$ cat config.mk
export PLATFORM = asap7
export DESIGN_NAME = piso16_serializer
export DESIGN_NICKNAME = d
export VERILOG_FILES = /design/src/rtl/piso_pkg.sv /design/src/rtl/mux16x1.sv /design/src/rtl/piso16_serializer.sv
export SDC_FILE = /design/constraint.sdc
export NUM_CORES = 1
export LEC_CHECK = 0
export ABC_AREA = 1
export ABC_CLOCK_PERIOD_IN_PS = 190
export BUFFER_PORTS_ARGS = -buffer_cell BUFx2_ASAP7_75t_R
export CAP_MARGIN = 20
export CORE_MARGIN = 1
export CORE_UTILIZATION = 25
export CORNER = BC
export CTS_CLUSTER_DIAMETER = 25
export DETAILED_ROUTE_END_ITERATION = 10
export SYNTH_ARGS = -nofsm -noshare
export SYNTH_HDL_FRONTEND = slang
export SYNTH_SLANG_ARGS = --single-unit
$ cat constraint.sdc
# times in ps, capacitances in fF
create_clock -name clk -period 190 [get_ports clk]
set_input_delay 38 -clock clk [delete_from_list [all_inputs] [get_ports clk]]
set_output_delay 38 -clock clk [all_outputs]
set_load 2 [all_outputs]
$ cat src/rtl/piso_pkg.sv
// Shared definitions for the 16-bit parallel-to-serial converter.
package piso_pkg;

  localparam int unsigned WORD_W = 16;
  localparam int unsigned SEL_W  = 4;

  typedef enum logic [1:0] {
    StIdle  = 2'd0,
    StShift = 2'd1,
    StGap   = 2'd2
  } state_e;

endpackage

$ cat src/rtl/mux16x1.sv
// 16:1 bit multiplexer: picks one bit of the word by select.
module mux16x1
  import piso_pkg::*;
(
  input  logic [WORD_W-1:0] data_i,
  input  logic [SEL_W-1:0]  sel_i,
  output logic              bit_o
);

  // Pure combinational bit select.
  always_comb begin
    bit_o = data_i[sel_i];
  end

endmodule

$ cat src/rtl/piso16_serializer.sv
// Parallel-to-serial converter: accepts a 16-bit word over valid/ready, then
// steps a 4-bit mux select across it, emitting one bit per clock.
module piso16_serializer
  import piso_pkg::*;
#(
  parameter bit          MSB_FIRST  = 1'b0,
  parameter int unsigned GAP_CYCLES = 0
) (
  input  logic              clk,
  input  logic              rst,
  input  logic [WORD_W-1:0] in_data,
  input  logic              in_valid,
  output logic              in_ready,
  output logic              ser_out,
  output logic              ser_valid,
  output logic [SEL_W-1:0]  sel_out,
  output logic              frame_start,
  output logic              done
);

  // Value loaded into the gap counter on leaving SHIFT; the GAP state lasts
  // gap_load+1 cycles, i.e. exactly GAP_CYCLES.
  localparam logic [3:0] GapLoad = (GAP_CYCLES == 0) ? 4'd0 : 4'(GAP_CYCLES - 1);
  localparam bit         BackToBack = (GAP_CYCLES == 0);

  state_e              state_q, state_d;
  logic [SEL_W-1:0]    cnt_q, cnt_d;
  logic [3:0]          gap_q, gap_d;
  logic [WORD_W-1:0]   word_q, word_d;

  logic                last_bit;
  logic                accept;
  logic [SEL_W-1:0]    sel;
  logic                raw_bit;

  assign last_bit = (state_q == StShift) && (cnt_q == 4'd15);
  // in_ready is forced low while rst is high, so a word offered during
  // reset is never accepted.
  assign in_ready = !rst && ((state_q == StIdle) || (BackToBack && last_bit));
  assign accept   = in_valid && in_ready;

  // Next-state logic for the FSM, bit counter, gap counter and held word.
  always_comb begin
    state_d = state_q;
    cnt_d   = cnt_q;
    gap_d   = gap_q;
    word_d  = word_q;
    unique case (state_q)
      StIdle: begin
        if (accept) begin
          state_d = StShift;
          cnt_d   = '0;
          word_d  = in_data;
        end
      end
      StShift: begin
        // At cnt==15 this wraps to 0, which is the start of a back-to-back word.
        cnt_d = cnt_q + 4'd1;
        if (last_bit) begin
          if (BackToBack) begin
            if (accept) begin
              state_d = StShift;
              word_d  = in_data;
            end else begin
              state_d = StIdle;
            end
          end else begin
            state_d = StGap;
            gap_d   = GapLoad;
          end
        end
      end
      StGap: begin
        if (gap_q == 4'd0) begin
          state_d = StIdle;
        end else begin
          gap_d = gap_q - 4'd1;
        end
      end
      default: begin
        state_d = StIdle;
      end
    endcase
  end

  // State registers with synchronous active-high reset.
  always_ff @(posedge clk) begin
    if (rst) begin
      state_q <= StIdle;
      cnt_q   <= '0;
      gap_q   <= '0;
      word_q  <= '0;
    end else begin
      state_q <= state_d;
      cnt_q   <= cnt_d;
      gap_q   <= gap_d;
      word_q  <= word_d;
    end
  end

  assign sel = MSB_FIRST ? (4'd15 - cnt_q) : cnt_q;

  mux16x1 u_mux (
    .data_i (word_q),
    .sel_i  (sel),
    .bit_o  (raw_bit)
  );

  // Output decode; everything is gated by ser_valid, which itself is low in reset.
  always_comb begin
    ser_valid   = !rst && (state_q == StShift);
    ser_out     = raw_bit & ser_valid;
    sel_out     = ser_valid ? sel : '0;
    frame_start = ser_valid && (cnt_q == 4'd0);
    done        = ser_valid && (cnt_q == 4'd15);
  end

endmodule

======== Yosys cells after proc, flatten, opt, wreduce, memory -nomap -nowiden ========
Index checks and enable logic that the tools add are counted.
word-level totals
  bits in registers ....................... 26
  bits of input ports ..................... 19
  bits in latches ......................... 0
  memory bits (writable) .................. 0
  ROM bits ................................ 0
  memories ................................ 0
operators by class
  equal/unequal tests ..................... 6
  multipliers ............................. 0
  multiplexer cells ....................... 13
  bitwise operators ....................... 2
  add/subtract/negate cells ............... 2
  magnitude comparators ................... 1
  divide/modulo/power cells ............... 0
  shift operators ......................... 0
  reductions and logical operators ........ 16
operators by type and width
  cell                   count
  $mux W16               2
  $pmux W16 S2           1
  $logic_not A4 Y1       2
  $mux W4                2
  $pmux W4 S2            1
  $logic_and A1 B1 Y1    6
  $mux W2                3
  $ne A2 B2 Y1 const B   3
  $pmux W2 S3            1
  $reduce_and A2 Y1      3
  $lt A4 B5 Y1 const B   1
  $add A4 B1 Y4 const B  1
  $bmux W1 S4            1
  $eq A4 B4 Y1 const B   1
  $sub A4 B1 Y4 const B  1
  $reduce_and A3 Y1      1
  $eq A2 B1 Y1 const B   1
  $eq A2 B2 Y1 const B   1
  $logic_not A2 Y1       1
  $mux W1                2
  $reduce_bool A2 Y1     1
  $and A1 B1 Y1          1
  $logic_not A1 Y1       1
  $logic_or A1 B1 Y1     1
  $not A1 Y1             1

======== Depth between registers and ports, before layout ========
Gate-level depths: netlist of the first run.
  depth in word-level cells ............... 8
  mapped depth ............................ 8

======== By module ========
From an unflattened synthesis of the first run, not the netlist that was laid out.
second synthesis, totals
  cell total of the unflattened synthesis .. 187
  area total of the unflattened synthesis .. 23.386 um^2
by module, submodules not included
  module             area an instance (um^2)  cells an instance  times used  seq. area each (um^2)
  piso16_serializer  19.596                   147                1           6.124
  mux16x1            3.791                    40                 1           0.000

======== Worst setup path after synthesis of the first run ========
OpenSTA, ideal clock, no wires.
  path type ............................... flip-flop to output port
  start point ............................. register cnt_q[2]
  end point ............................... output port ser_out
  data required time ...................... 152.0 ps
  arrival time ............................ 133.4 ps
  slack ................................... 18.6 ps
  cell stages (with the launch flop) ...... 8
  path buffers ............................ 1
  cell sequence ........................... DFFHQNx1 > BUFx6f > INVx1 > NOR2x1 > NAND3x1 > NAND2x1 > OAI21x1 > NAND2x1
between the ends
  word-level cells in the longest chain between the ends .. 3
RTL lines
  element                        RTL line                  source
  start: declaration             piso16_serializer.sv:27   logic [SEL_W-1:0] cnt_q, cnt_d;
  start signal: assignment       piso16_serializer.sv:95   cnt_q <= cnt_d;
  $bmux W1 S4                    mux16x1.sv:12             bit_o = data_i[sel_i];
  $mux W1 (implied by the code)  mux16x1.sv:12
  $and A1 B1 Y1                  piso16_serializer.sv:112  ser_out = raw_bit & ser_valid;
  end: declaration               piso16_serializer.sv:14   output logic ser_out,
Every way passes these cells. The select of a mux whose other input is x is not followed.

======== Worst setup path in the final report of the first run ========
Ends and elaborated chain as after synthesis.

==> results.md, run 1 <==
* Max VDD drop at 4.06 mV
* Largest cells by area after synthesis: DFFHQNx1_ASAP7_75t_R, NAND2x1_ASAP7_75t_R, OAI21x1_ASAP7_75t_R, NOR2x1_ASAP7_75t_R, AOI21x1_ASAP7_75t_R
* Horizontal die dimension at 10.7 um
* Hold WC Path Type: in -> reg
* Proportion of netlist area held by the largest area contributor at 32.4%
* Switching power of the nets at 0.117 mW
* Proportion of layout cells with a drive suffix above 1 at 35.9%
* Net Count, Synth at 178
* Total leakage power at 16.2 nW
* Number of instances in the placed design at 252
* Root Buffer: BUFx2_ASAP7_75t_R
* Congestion Overflow GR at 0
* Total GRT Usage at 3.88%
* Pre-antenna DRT Iters at 3
* Violated checks: negative setup slack
* DR vias/cell at 5.03
* DRC errors left at 0
* Final hold vios at 0
* Total of max-cap violations at 0
* Post-place setup slack at 9.00 ps
* I/O pin count at 28
* Site Rows at 31
* Library cells used by synthesis at 19
* Area occupied by multi-input gates at 11.2 um2
* M2 routed wirelength after detailed routing at 150 um
* Reg power frac at 47.4%
* Share of total power in the clock network at 28.1%
* Buffer levels on the longest clock path at 2
* Crit start category: flop
* Routed wire length at 347 um
* Post-layout total power at 0.399 mW
* Total negative setup slack at -71.3 ps
* Crit path time final at 212 ps
* Simple-gate area share of the yosys netlist at 37.5%
* Starting density of the core at 26.1%
* Top library cells by usage in the layout, fill and taps aside: NAND2x1_ASAP7_75t_R, BUFx2_ASAP7_75t_R, INVx1_ASAP7_75t_R, DFFHQNx1_ASAP7_75t_R, NOR2x1_ASAP7_75t_R
* Relative slew slack at 88.7%
* Filler Cell Count at 372
* Number of vias in the routed layout at 1347
* Non-filler cells in the finished layout at 268
* First-pass GRT wire length at 559 um
* Total number of H-tree levels at 1
* Post-layout util at 34.9%
* Transition at the pin with the smallest max-transition slack at 36.3 ps
* CTS Hold Bufs at 0
* Insertion delay of the later-clocked pin in the worst-skew pair at 35 ps
* Maximum number of pins on one net before global-route repair at 17
* Comb pwr share at 24.5%
* Yosys top cell by area: DFFHQNx1_ASAP7_75t_R
* Data arrival time of the critical path at 174 ps
* M4 Routed Length at 26 um
* Number of cells on the worst reg-to-reg path at 9
* Number of endpoints failing setup at the final stage at 5
* Iter 0 DRT Violations at 20
* Hold path depth at 3
* Upper clock frequency limit at 4710 MHz
* Reg clk slew, reported paths at 29 ps
* Synth Register Bits at 21
* WP data required at 152 ps
* Crit end category: output port
* Final weighted congestion in routability-driven placement at 0.526
* Sw frac at 29.3%
* Internal power summed over all cells at 0.282 mW
* Power per Cell Area at 15800 nW/um2
* Avg WL per Cell at 1.29 um
* Most frequent standard cell in the layout excluding fill and tap cells: NAND2x1_ASAP7_75t_R
* Number of buffers added by the clock tree synthesis step at 3
* Run status: finished with violations
* Summed instance area of the synthesized netlist at 18.9 um2
* RSZ-0062 raised after global routing: true
* Count of mapped cells out of synthesis at 159
* Critical setup path kind: reg -> out
* Vias in the first global route at 1321
* Worst-path fanout max at 5
* Core area at 72.3 um2
* Proportion of synthesized chip area in sequential cells at 32.4%
* # clock sinks at 21
* Total area of sequential cells at 6.14 um2
* Final clock period utilization by the worst path at 112%
* Net count, final at 226
* Avg Inst Size Synth at 0.119 um2
* Die footprint at 114 um2
* Synthesized-area fraction occupied by xor and xnor cells at 0%
* Largest family of logic cells by synthesized area: simple AND/OR/NAND/NOR gates
* Final max-slew violation count at 0
* Number of buffers added on ports at 27
* Estimated wirelength of the detail-placed design at 268 um
* Antenna cells at 0
* Synthesis warning total at 1
* M3 layer wire length in the routed design at 147 um
* Final setup slack of the worst path at -22.4 ps
* Area Growth Syn to Fin at 33.6%
* CTS tree: built
* Setup clock skew after layout at 1.98 ps
* Compound-gate portion of the synthesized area at 20.8%
* Post-detailed-route count of antenna-violating nets at 0
* Die height at 10.7 um
* Fraction of the mapped netlist area in adder cells at 0%
## worst max-delay path, stage by stage (launching register included)
cell and delay (ps):
DFFHQNx1_ASAP7_75t_R 47, BUFx6f_ASAP7_75t_R 18, NOR2x2_ASAP7_75t_R 15, NAND3x1_ASAP7_75t_R 17, NAND2x1_ASAP7_75t_R 8, OAI21x1_ASAP7_75t_R 10, NAND2x1_ASAP7_75t_R 7, BUFx3_ASAP7_75t_R 14
## cells in the mapped netlist, drive strengths merged
cell type	n
NAND2	39
INV	23
DFFHQN	21
NOR2	21
OAI21	18
AOI21	9
AND2	7
BUF	7
NAND3	4
OA21	4
AO21	2
AND3	1
AND4	1
AOI221	1
OR3	1
## sequential cells by signal, indices dropped and copies added (netlist names)
register,cells
word_q,16
cnt_q,4
state_q,1
## layout make-up
type | count | area share [%]
clock buffer | 4 | 1.79
inverter | 23 | 4.05
multi-input combinational | 108 | 44.6
sequential | 21 | 24.3
tap | 62 | 7.17
timing repair buffer | 50 | 18.1
## stage by stage
step / area [um2] / hold slack, ps
after floorplan: 18.9 / 39.3
after global placement: 23.1 / 51.6
after detailed placement: 23.1 / 51.7
after CTS: 24.1 / 9.95
after global routing: 25.2 / 8.46
final: 25.2 / 10.4
## repair_timing
action	4_1_cts	5_1_grt
resized for setup	9	11
setup endpoints to repair	6	16
setup buffers	2	8
cloned	1	1
pin swaps	3	5
## per-layer routing
metal | track usage [%] | vias to the layer above | share of wire (%)
M1 | - | 584 | -
M2 | 8.72 | 693 | 43
M3 | 6.58 | 53 | 42
M4 | 2.06 | 17 | 7.5
M5 | 1.84 | 0 | 6.3
M6 | 0 | 0 | 0
M7 | 0 | - | 0
## final timing paths
kind                    from    endpoint  slack, ps
setup / recovery    cnt_q[2]     ser_out        -22
hold / removal    in_data[2]   word_q[2]         10
setup reg to reg    cnt_q[0]  word_q[15]          6
hold reg to reg   word_q[12]  word_q[12]         55
## logic make-up (layout without fill, tap and decap cells)
| family | after synthesis | after routing |
|---|---|---|
| and+or+nand+nor | 74 | 74 |
| AOI/OAI and AO/OA | 34 | 34 |
| buffers and inverters | 30 | 77 |
| DFF | 21 | 21 |
## power by group through the flow
stage | registers [mW] | logic [mW] | clock network (mW)
after floorplan | 0.194 | 0.0649 | 0
final | 0.189 | 0.0979 | 0.112
after CTS | 0.189 | 0.0914 | 0.114
after global placement | 0.195 | 0.0857 | 0
after detailed placement | 0.195 | 0.0858 | 0
after global routing | 0.190 | 0.102 | 0.119
(Power assumes the default switching activity.)
==> run 2, diff against run 1 <==
--- a/config.mk
+++ b/config.mk
@@ -14,6 +14,8 @@
 export CORNER = BC
 export CTS_CLUSTER_DIAMETER = 25
 export DETAILED_ROUTE_END_ITERATION = 10
+export REMOVE_ABC_BUFFERS = 1
+export SETUP_SLACK_MARGIN = 5.0
 export SYNTH_ARGS = -nofsm -noshare
 export SYNTH_HDL_FRONTEND = slang
 export SYNTH_SLANG_ARGS = --single-unit
==> run 2 against run 1 <==
Power shrank 9.5%; sequential power hardly changed; largest cell class unchanged; worst hold slack improved by 0.69 ps; the run still ends with negative setup slack unresolved; flip-flop and latch count is the same; sequential share of layout area rose by 0.90 points; count of clock-buffer cells in the layout unchanged; highest routed layer unchanged; utilization fell by 1.2 points; worst setup slack lost 1.3 ps; non-clock buffer count is 10 lower; register-to-register slack improved by 5 ps; die area stayed put.
==> results.md, run 2 (synthesis results as in run 1) <==
* Number of instances in the placed design at 251 (was 252)
* DR vias/cell at 4.97 (was 5.03)
* Iter 0 DRT Violations at 40 (was 20)
* Final max-slew violation count at 0 (unchanged)
* Reg clk slew, reported paths at 27 ps (was 29 ps)
* Transition at the pin with the smallest max-transition slack at 48.7 ps (was 36.3 ps)
* Data arrival time of the critical path at 176 ps (was 174 ps)
* Net count, final at 216 (was 226)
* WP data required at 152 ps (about the same)
* Upper clock frequency limit at 4680 MHz (was 4710 MHz)
* Filler Cell Count at 369 (was 372)
* Power per Cell Area at 14800 nW/um2 (was 15800 nW/um2)
* Buffer levels on the longest clock path at 2 (unchanged)
* Hold worst-path end: word_q[1] (was word_q[2])
* Setup clock skew after layout at 2.72 ps (was 1.98 ps)
* Crit start category: flop (unchanged)
* Routed wire length at 323 um (was 347 um)
* First-pass GRT wire length at 552 um (was 559 um)
* Crit path time final at 214 ps (was 212 ps)
* Hold path depth at 3 (unchanged)
* Non-filler cells in the finished layout at 258 (was 268)
* Number of vias in the routed layout at 1283 (was 1347)
* Final setup slack of the worst path at -23.7 ps (was -22.4 ps)
* Post-layout total power at 0.361 mW (was 0.399 mW)
* Area Growth Syn to Fin at 29.1% (was 33.6%)
* Pre-antenna DRT Iters at 2 (was 3)
* CTS tree: built (unchanged)
* Final clock period utilization by the worst path at 112% (about the same)
* Launch instance of the worst register-to-register path: cnt_q[0] (unchanged)
* # clock sinks at 21 (unchanged)
* Total of max-cap violations at 0 (unchanged)
* DRC errors left at 0 (unchanged)
* Setup slack of the most critical reg-to-reg path at 12 ps (was 6 ps)
* Crit end category: output port (unchanged)
* Number of buffer and inverter stages on the critical path at 2 (unchanged)
* Post-place setup slack at 7.99 ps (was 9.00 ps)
* Congestion Overflow GR at 0 (unchanged)
* Relative slew slack at 84.8% (was 88.7%)
* Hold WC Path Type: in -> reg (unchanged)
* I/O pin count at 28 (unchanged)
* Final weighted congestion in routability-driven placement at 0.511 (was 0.526)
* CTS Hold Bufs at 0 (unchanged)
* Core area at 72.3 um2 (unchanged)
* Number of buffers added by the clock tree synthesis step at 3 (unchanged)
* Most frequent standard cell in the layout excluding fill and tap cells: NAND2x1_ASAP7_75t_R (unchanged)
* Proportion of layout cells with a drive suffix above 1 at 33.7% (was 35.9%)
* Largest registers: word_q x16, cnt_q x4, state_q x1 (unchanged)
* Critical Path, Cell by Cell: INVx2 -> NAND2x1 -> NAND3x1 -> NAND2x1 -> OAI21x1 -> NAND2x1 -> BUFx2 (was BUFx6f -> NOR2x2 -> NAND3x1 -> NAND2x1 -> OAI21x1 -> NAND2x1 -> BUFx3)
* Worst-path fanout max at 9 (was 5)
* Total GRT Usage at 3.78% (was 3.88%)
* Critical setup path kind: reg -> out (unchanged)
* Total number of H-tree levels at 1 (unchanged)
* Maximum number of pins on one net before global-route repair at 22 (was 17)
* RSZ-0062 raised after global routing: true (unchanged)
* Number of buffers added on ports at 27 (unchanged)
* Hold Path Origin: in_data[1] (was in_data[2])
* Worst reg2reg endpoint: word_q[10] (was word_q[15])
* Largest stage delay on the critical path at 48 ps (was 47 ps)
* Number of cells on the worst reg-to-reg path at 8 (was 9)
* Post-detailed-route count of antenna-violating nets at 0 (unchanged)
* Max VDD drop at 3.14 mV (was 4.06 mV)
* Starting density of the core at 26.1% (unchanged)
* Violated checks: negative setup slack (unchanged)
* Family of cells with the greatest summed delay on the critical path: flip-flops (was simple AND/OR/NAND/NOR gates)
* Top library cells by usage in the layout, fill and taps aside: NAND2x1_ASAP7_75t_R, BUFx2_ASAP7_75t_R, INVx1_ASAP7_75t_R, DFFHQNx1_ASAP7_75t_R (was NAND2x1_ASAP7_75t_R, BUFx2_ASAP7_75t_R, INVx1_ASAP7_75t_R, DFFHQNx1_ASAP7_75t_R, NOR2x1_ASAP7_75t_R)
* Total leakage power at 15.2 nW (was 16.2 nW)
* Die height at 10.7 um (unchanged)
* Avg WL per Cell at 1.25 um (was 1.29 um)
* Most frequent cell on the critical path: NAND2x1_ASAP7_75t_R (unchanged)
* Smallest hold slack at 11.1 ps (was 10.4 ps)
* Slowest cell on crit path: DFFHQNx1_ASAP7_75t_R (unchanged)
* Root Buffer: BUFx2_ASAP7_75t_R (unchanged)
* Run status: finished with violations (unchanged)
* Site Rows at 31 (unchanged)
* Number of endpoints failing setup at the final stage at 4 (was 5)
* Die footprint at 114 um2 (unchanged)
* Flip-flop count of the largest register after layout at 16 (unchanged)
* Estimated wirelength of the detail-placed design at 260 um (was 268 um)
* Top register by number of flip-flops: word_q (unchanged)
* Post-layout util at 33.7% (was 34.9%)
* Insertion delay of the later-clocked pin in the worst-skew pair at 35 ps (about the same)
* Horizontal die dimension at 10.7 um (unchanged)
* Antenna cells at 0 (unchanged)
* Vias in the first global route at 1272 (was 1321)
* Final hold vios at 0 (unchanged)
run 2: cell types whose count changed in the layout (fill, tap and decap cells not counted), moves of 2 or more:
cell	previous run	this run
BUFx2_ASAP7_75t_R	26	24
AND2x2_ASAP7_75t_R	5	3
AND2x4_ASAP7_75t_R	2	4
BUFx3_ASAP7_75t_R	17	11
run 2: metal layers:
metal / up-vias / share of wire, % / GRT usage, % / routed length (um)
M7: - / 0 / 0 / 0
M1: 564 / - / - / -
M4: 13 / 9.0 / 1.77 / 29
M3: 50 / 40 / 6.11 / 129
M2: 656 / 46 / 9.31 / 148
M5: 0 / 5.0 / 1.50 / 16
M6: 0 / 0 / 0 / 0
run 2: what timing repair did:
| action | 4_1_cts | 5_1_grt |
|---|---|---|
| pin swaps | 1 | 3 |
| setup buffers | 1 | 2 |
| endpoints found under the setup margin | 7 | 14 |
| gates resized for setup | 15 | 16 |
run 2: cell type report:
| cell class | count | area [um2] | share of cell area (%) |
|---|---|---|---|
| well taps | 62 | 1.81 | 7.42 |
| clock buffers | 4 | 0.292 | 1.20 |
| multi-input cells | 108 | 11.4 | 46.6 |
| inverters | 23 | 1.06 | 4.37 |
| flip-flops and latches | 21 | 6.15 | 25.2 |
| repair buffers | 40 | 3.70 | 15.2 |
run 2: how the worst max path moves through the flow:
stage / start / end / depth (start not counted)
floorplan: cnt_q[0] / word_q[0] / 6
global route: cnt_q[0] / ser_out / 7
global placement: cnt_q[0] / word_q[11] / 8
finish: cnt_q[0] / ser_out / 7
CTS: cnt_q[0] / ser_out / 7
detailed placement: cnt_q[0] / word_q[15] / 8
run 2: report_power, final:
group          internal, mW  total (mW)  switching [mW]
Sequential            0.179       0.190          0.0103
Clock                0.0283      0.0816          0.0534
Combinational        0.0401      0.0900          0.0499
Total                 0.248       0.361           0.114
run 2: tightest hold or removal path, stage by stage:
cell                 delay (ps)
BUFx2_ASAP7_75t_R            10
INVx1_ASAP7_75t_R             6
OAI21x1_ASAP7_75t_R           6
run 2: per-stage QoR:
| stage | instance area, um2 | TNS (ps) |
|---|---|---|
| final | 24.4 | -67.7 |
| after global placement | 22.9 | 0 |
| after detailed placement | 22.9 | 0 |
| after CTS | 23.7 | -59.4 |
| after global routing | 24.4 | -103 |
| after floorplan | 18.1 | -700 |
==> run 3, diff against run 2 <==
--- a/config.mk
+++ b/config.mk
@@ -6,7 +6,6 @@
 export NUM_CORES = 1
 export LEC_CHECK = 0
 export ABC_AREA = 1
-export ABC_CLOCK_PERIOD_IN_PS = 190
 export BUFFER_PORTS_ARGS = -buffer_cell BUFx2_ASAP7_75t_R
 export CAP_MARGIN = 20
 export CORE_MARGIN = 1
@@ -16,6 +15,7 @@
 export DETAILED_ROUTE_END_ITERATION = 10
 export REMOVE_ABC_BUFFERS = 1
 export SETUP_SLACK_MARGIN = 5.0
+export SKIP_LAST_GASP = 1
 export SYNTH_ARGS = -nofsm -noshare
 export SYNTH_HDL_FRONTEND = slang
 export SYNTH_SLANG_ARGS = --single-unit
==> constraint.sdc (replaced) <==
# times in ps, capacitances in fF
create_clock -name clk -period 260 [get_ports clk]
set_input_delay 52 -clock clk [delete_from_list [all_inputs] [get_ports clk]]
set_output_delay 52 -clock clk [all_outputs]
set_load 2 [all_outputs]
==> run 3 against run 2 <==
The flow now finishes without violations; highest routed layer unchanged; count of clock-buffer cells in the layout did not move; worst hold slack gained 13 ps; die area stayed put; global-route usage is 0.11 points lower; routed wire length is 5.0% lower; critical path type unchanged.
==> results.md, run 3 (synthesis results as in run 1) <==
* Final clock period utilization by the worst path at 93.6%
* Post-detailed-placement cell area at 22.3 um2 (was 22.9 um2)
* Site Rows at 31 (unchanged)
* Insertion delay of the later-clocked pin in the worst-skew pair at 37 ps (was 35 ps)
* Die footprint at 114 um2 (unchanged)
* Post-cts sizing count at 0 (was 15)
* Number of buffers added by the clock tree synthesis step at 3 (unchanged)
* Total of max-cap violations at 0 (unchanged)
* Estimated wirelength of the detail-placed design at 240 um (was 260 um)
* DR vias/cell at 4.90 (was 4.97)
* Crit start category: flop (unchanged)
* Routed wire length at 307 um (was 323 um)
* Max VDD drop at 3.04 mV (was 3.14 mV)
* Root Buffer: BUFx2_ASAP7_75t_R (unchanged)
* Critical Path, Cell by Cell: INVx1 -> NAND2x1 -> NAND3x1 -> NAND2x1 -> OAI21x1 -> NAND2x1 -> BUFx2 (was INVx2 -> NAND2x1 -> NAND3x1 -> NAND2x1 -> OAI21x1 -> NAND2x1 -> BUFx2)
* Top library cells by usage in the layout, fill and taps aside: NAND2x1_ASAP7_75t_R, BUFx2_ASAP7_75t_R, INVx1_ASAP7_75t_R, DFFHQNx1_ASAP7_75t_R, NOR2x1_ASAP7_75t_R (was NAND2x1_ASAP7_75t_R, BUFx2_ASAP7_75t_R, INVx1_ASAP7_75t_R, DFFHQNx1_ASAP7_75t_R)
* Iter 0 DRT Violations at 13 (was 40)
* Final max-slew violation count at 0 (unchanged)
* Congestion Overflow GR at 0 (unchanged)
* First-pass GRT wire length at 531 um (was 552 um)
* I/O pin count at 28 (unchanged)
* Area Growth Syn to Fin at 21.7% (was 29.1%)
* # clock sinks at 21 (unchanged)
* Top register by number of flip-flops: word_q (unchanged)
* Total number of H-tree levels at 1 (unchanged)
* Data arrival time of the critical path at 191 ps (was 176 ps)
* Maximum number of pins on one net before global-route repair at 33 (was 22)
* Slowest cell on crit path: DFFHQNx1_ASAP7_75t_R (unchanged)
* Proportion of layout cells with a drive suffix above 1 at 27.3% (was 33.7%)
* Core area at 72.3 um2 (unchanged)
* DRC errors left at 0 (unchanged)
* Crit end category: output port (unchanged)
* Post-layout total power at 0.305 mW (was 0.361 mW)
* Hold WC Path Type: in -> reg (unchanged)
* Number of vias in the routed layout at 1219 (was 1283)
* Avg WL per Cell at 1.23 um (was 1.25 um)
* Number of instances in the placed design at 245 (was 251)
* Critical setup path kind: reg -> out (unchanged)
* Post-detailed-route count of antenna-violating nets at 0 (unchanged)
* Starting density of the core at 26.1% (unchanged)
* Setup clock skew after layout at 3.27 ps (was 2.72 ps)
* Upper clock frequency limit at 4110 MHz
* Horizontal die dimension at 10.7 um (unchanged)
* Reg clk slew, reported paths at 30 ps (was 27 ps)
* Net count, final at 207 (was 216)
* Worst-path fanout max at 10 (was 9)
* Buffer levels on the longest clock path at 2 (unchanged)
* Largest registers: word_q x16, cnt_q x4, state_q x1 (unchanged)
* Number of buffers added on ports at 27 (unchanged)
* Transition at the pin with the smallest max-transition slack at 74.4 ps (was 48.7 ps)
* CTS tree: built (unchanged)
* Relative slew slack at 76.7% (was 84.8%)
* Non-filler cells in the finished layout at 249 (was 258)
* Die height at 10.7 um (unchanged)
* CTS Hold Bufs at 0 (unchanged)
* Most frequent standard cell in the layout excluding fill and tap cells: NAND2x1_ASAP7_75t_R (unchanged)
* Design Area, Final at 23.0 um2 (was 24.4 um2)
* Number of endpoints failing setup at the final stage at 0 (was 4)
* WP data required at 208 ps (was 152 ps)
* Power per Cell Area at 13300 nW/um2 (was 14800 nW/um2)
* Total negative setup slack at 0 ps (was -67.7 ps)
* Most frequent cell on the critical path: NAND2x1_ASAP7_75t_R (unchanged)
* Smallest hold slack at 23.9 ps (was 11.1 ps)
* Flip-flop count of the largest register after layout at 16 (unchanged)
* Final hold vios at 0 (unchanged)
* Antenna cells at 0 (unchanged)
* Total GRT Usage at 3.67% (was 3.78%)
* Largest stage delay on the critical path at 42 ps (was 48 ps)
* Post-CTS setup repair buffer count at 0 (was 1)
* RSZ-0062 raised after global routing: false (was true)
* Crit path time final at 243 ps
* Run status: finished, final reports clean (was finished with violations)
* Pre-antenna DRT Iters at 2 (unchanged)
* Total leakage power at 13.3 nW (was 15.2 nW)
* Vias in the first global route at 1244 (was 1272)
* Final weighted congestion in routability-driven placement at 0.513 (was 0.511)
run 3: cell count changes in the layout (fill, tap and decap cells not counted):
| cell | previous run | this run |
|---|---|---|
| NOR2x2_ASAP7_75t_R | 3 | 1 |
| DFFHQNx2_ASAP7_75t_R | 2 | 0 |
| INVx4_ASAP7_75t_R | 1 | 0 |
| BUFx4f_ASAP7_75t_R | 1 | 0 |
| DFFHQNx1_ASAP7_75t_R | 19 | 21 |
| AND2x2_ASAP7_75t_R | 3 | 7 |
| BUFx2_ASAP7_75t_R | 24 | 30 |
| INVx2_ASAP7_75t_R | 1 | 0 |
| AND2x4_ASAP7_75t_R | 4 | 0 |
| BUFx6f_ASAP7_75t_R | 8 | 1 |
| BUFx24_ASAP7_75t_R | 0 | 1 |
| INVx1_ASAP7_75t_R | 21 | 23 |
| BUFx3_ASAP7_75t_R | 11 | 3 |
| NOR2x1_ASAP7_75t_R | 18 | 20 |
run 3: per-stage QoR:
step	utilization, %	worst slack, ps
4_1_cts	31.8	16.5
3_3_place_gp	30.9	57.4
5_1_grt	31.8	9.49
6_report	31.8	16.6
2_1_floorplan	-	27.2
3_5_place_dp	30.9	54.3
run 3: final cells by class:
| cell class | instances | area (um2) |
|---|---|---|
| clock buffers | 4 | 0.656 |
| fillers | 382 | 49.3 |
| inverters | 23 | 1.01 |
| multi-input cells | 108 | 11.0 |
| flip-flops and latches | 21 | 6.12 |
| well taps | 62 | 1.81 |
| repair buffers | 31 | 2.38 |
run 3: worst max-delay path: cells and delay by family (launching register included):
kind / cells / cell delay, ps
buffers and inverters: 2 / 51
AND/OR/NAND/NOR: 4 / 47
flip-flops: 1 / 42
AO/OA/AOI/OAI: 1 / 11
run 3: worst paths after layout:
kind / start / endpoint / slack [ps] / cells after the start
setup / recovery: cnt_q[0] / ser_out / 17 / 7
hold / removal: in_data[13] / word_q[13] / 24 / 3
setup reg to reg: cnt_q[0] / word_q[7] / 51 / 8
hold reg to reg: word_q[10] / word_q[10] / 56 / 3
run 3: per-layer routing:
| layer | track usage (%) | routed length, um | part of all wire (%) |
|---|---|---|---|
| M6 | 0 | 0 | 0 |
| M7 | 0 | 0 | 0 |
| M3 | 6.14 | 123 | 40 |
| M2 | 8.79 | 138 | 45 |
| M5 | 1.24 | 14 | 4.6 |
| M4 | 1.95 | 30 | 9.8 |
run 3: report_power, final:
group          leakage [nW]  internal (mW)  switching, mW
combinational          9.29         0.0235         0.0342
sequential             3.41          0.131        0.00676
clock                 0.587         0.0670         0.0427
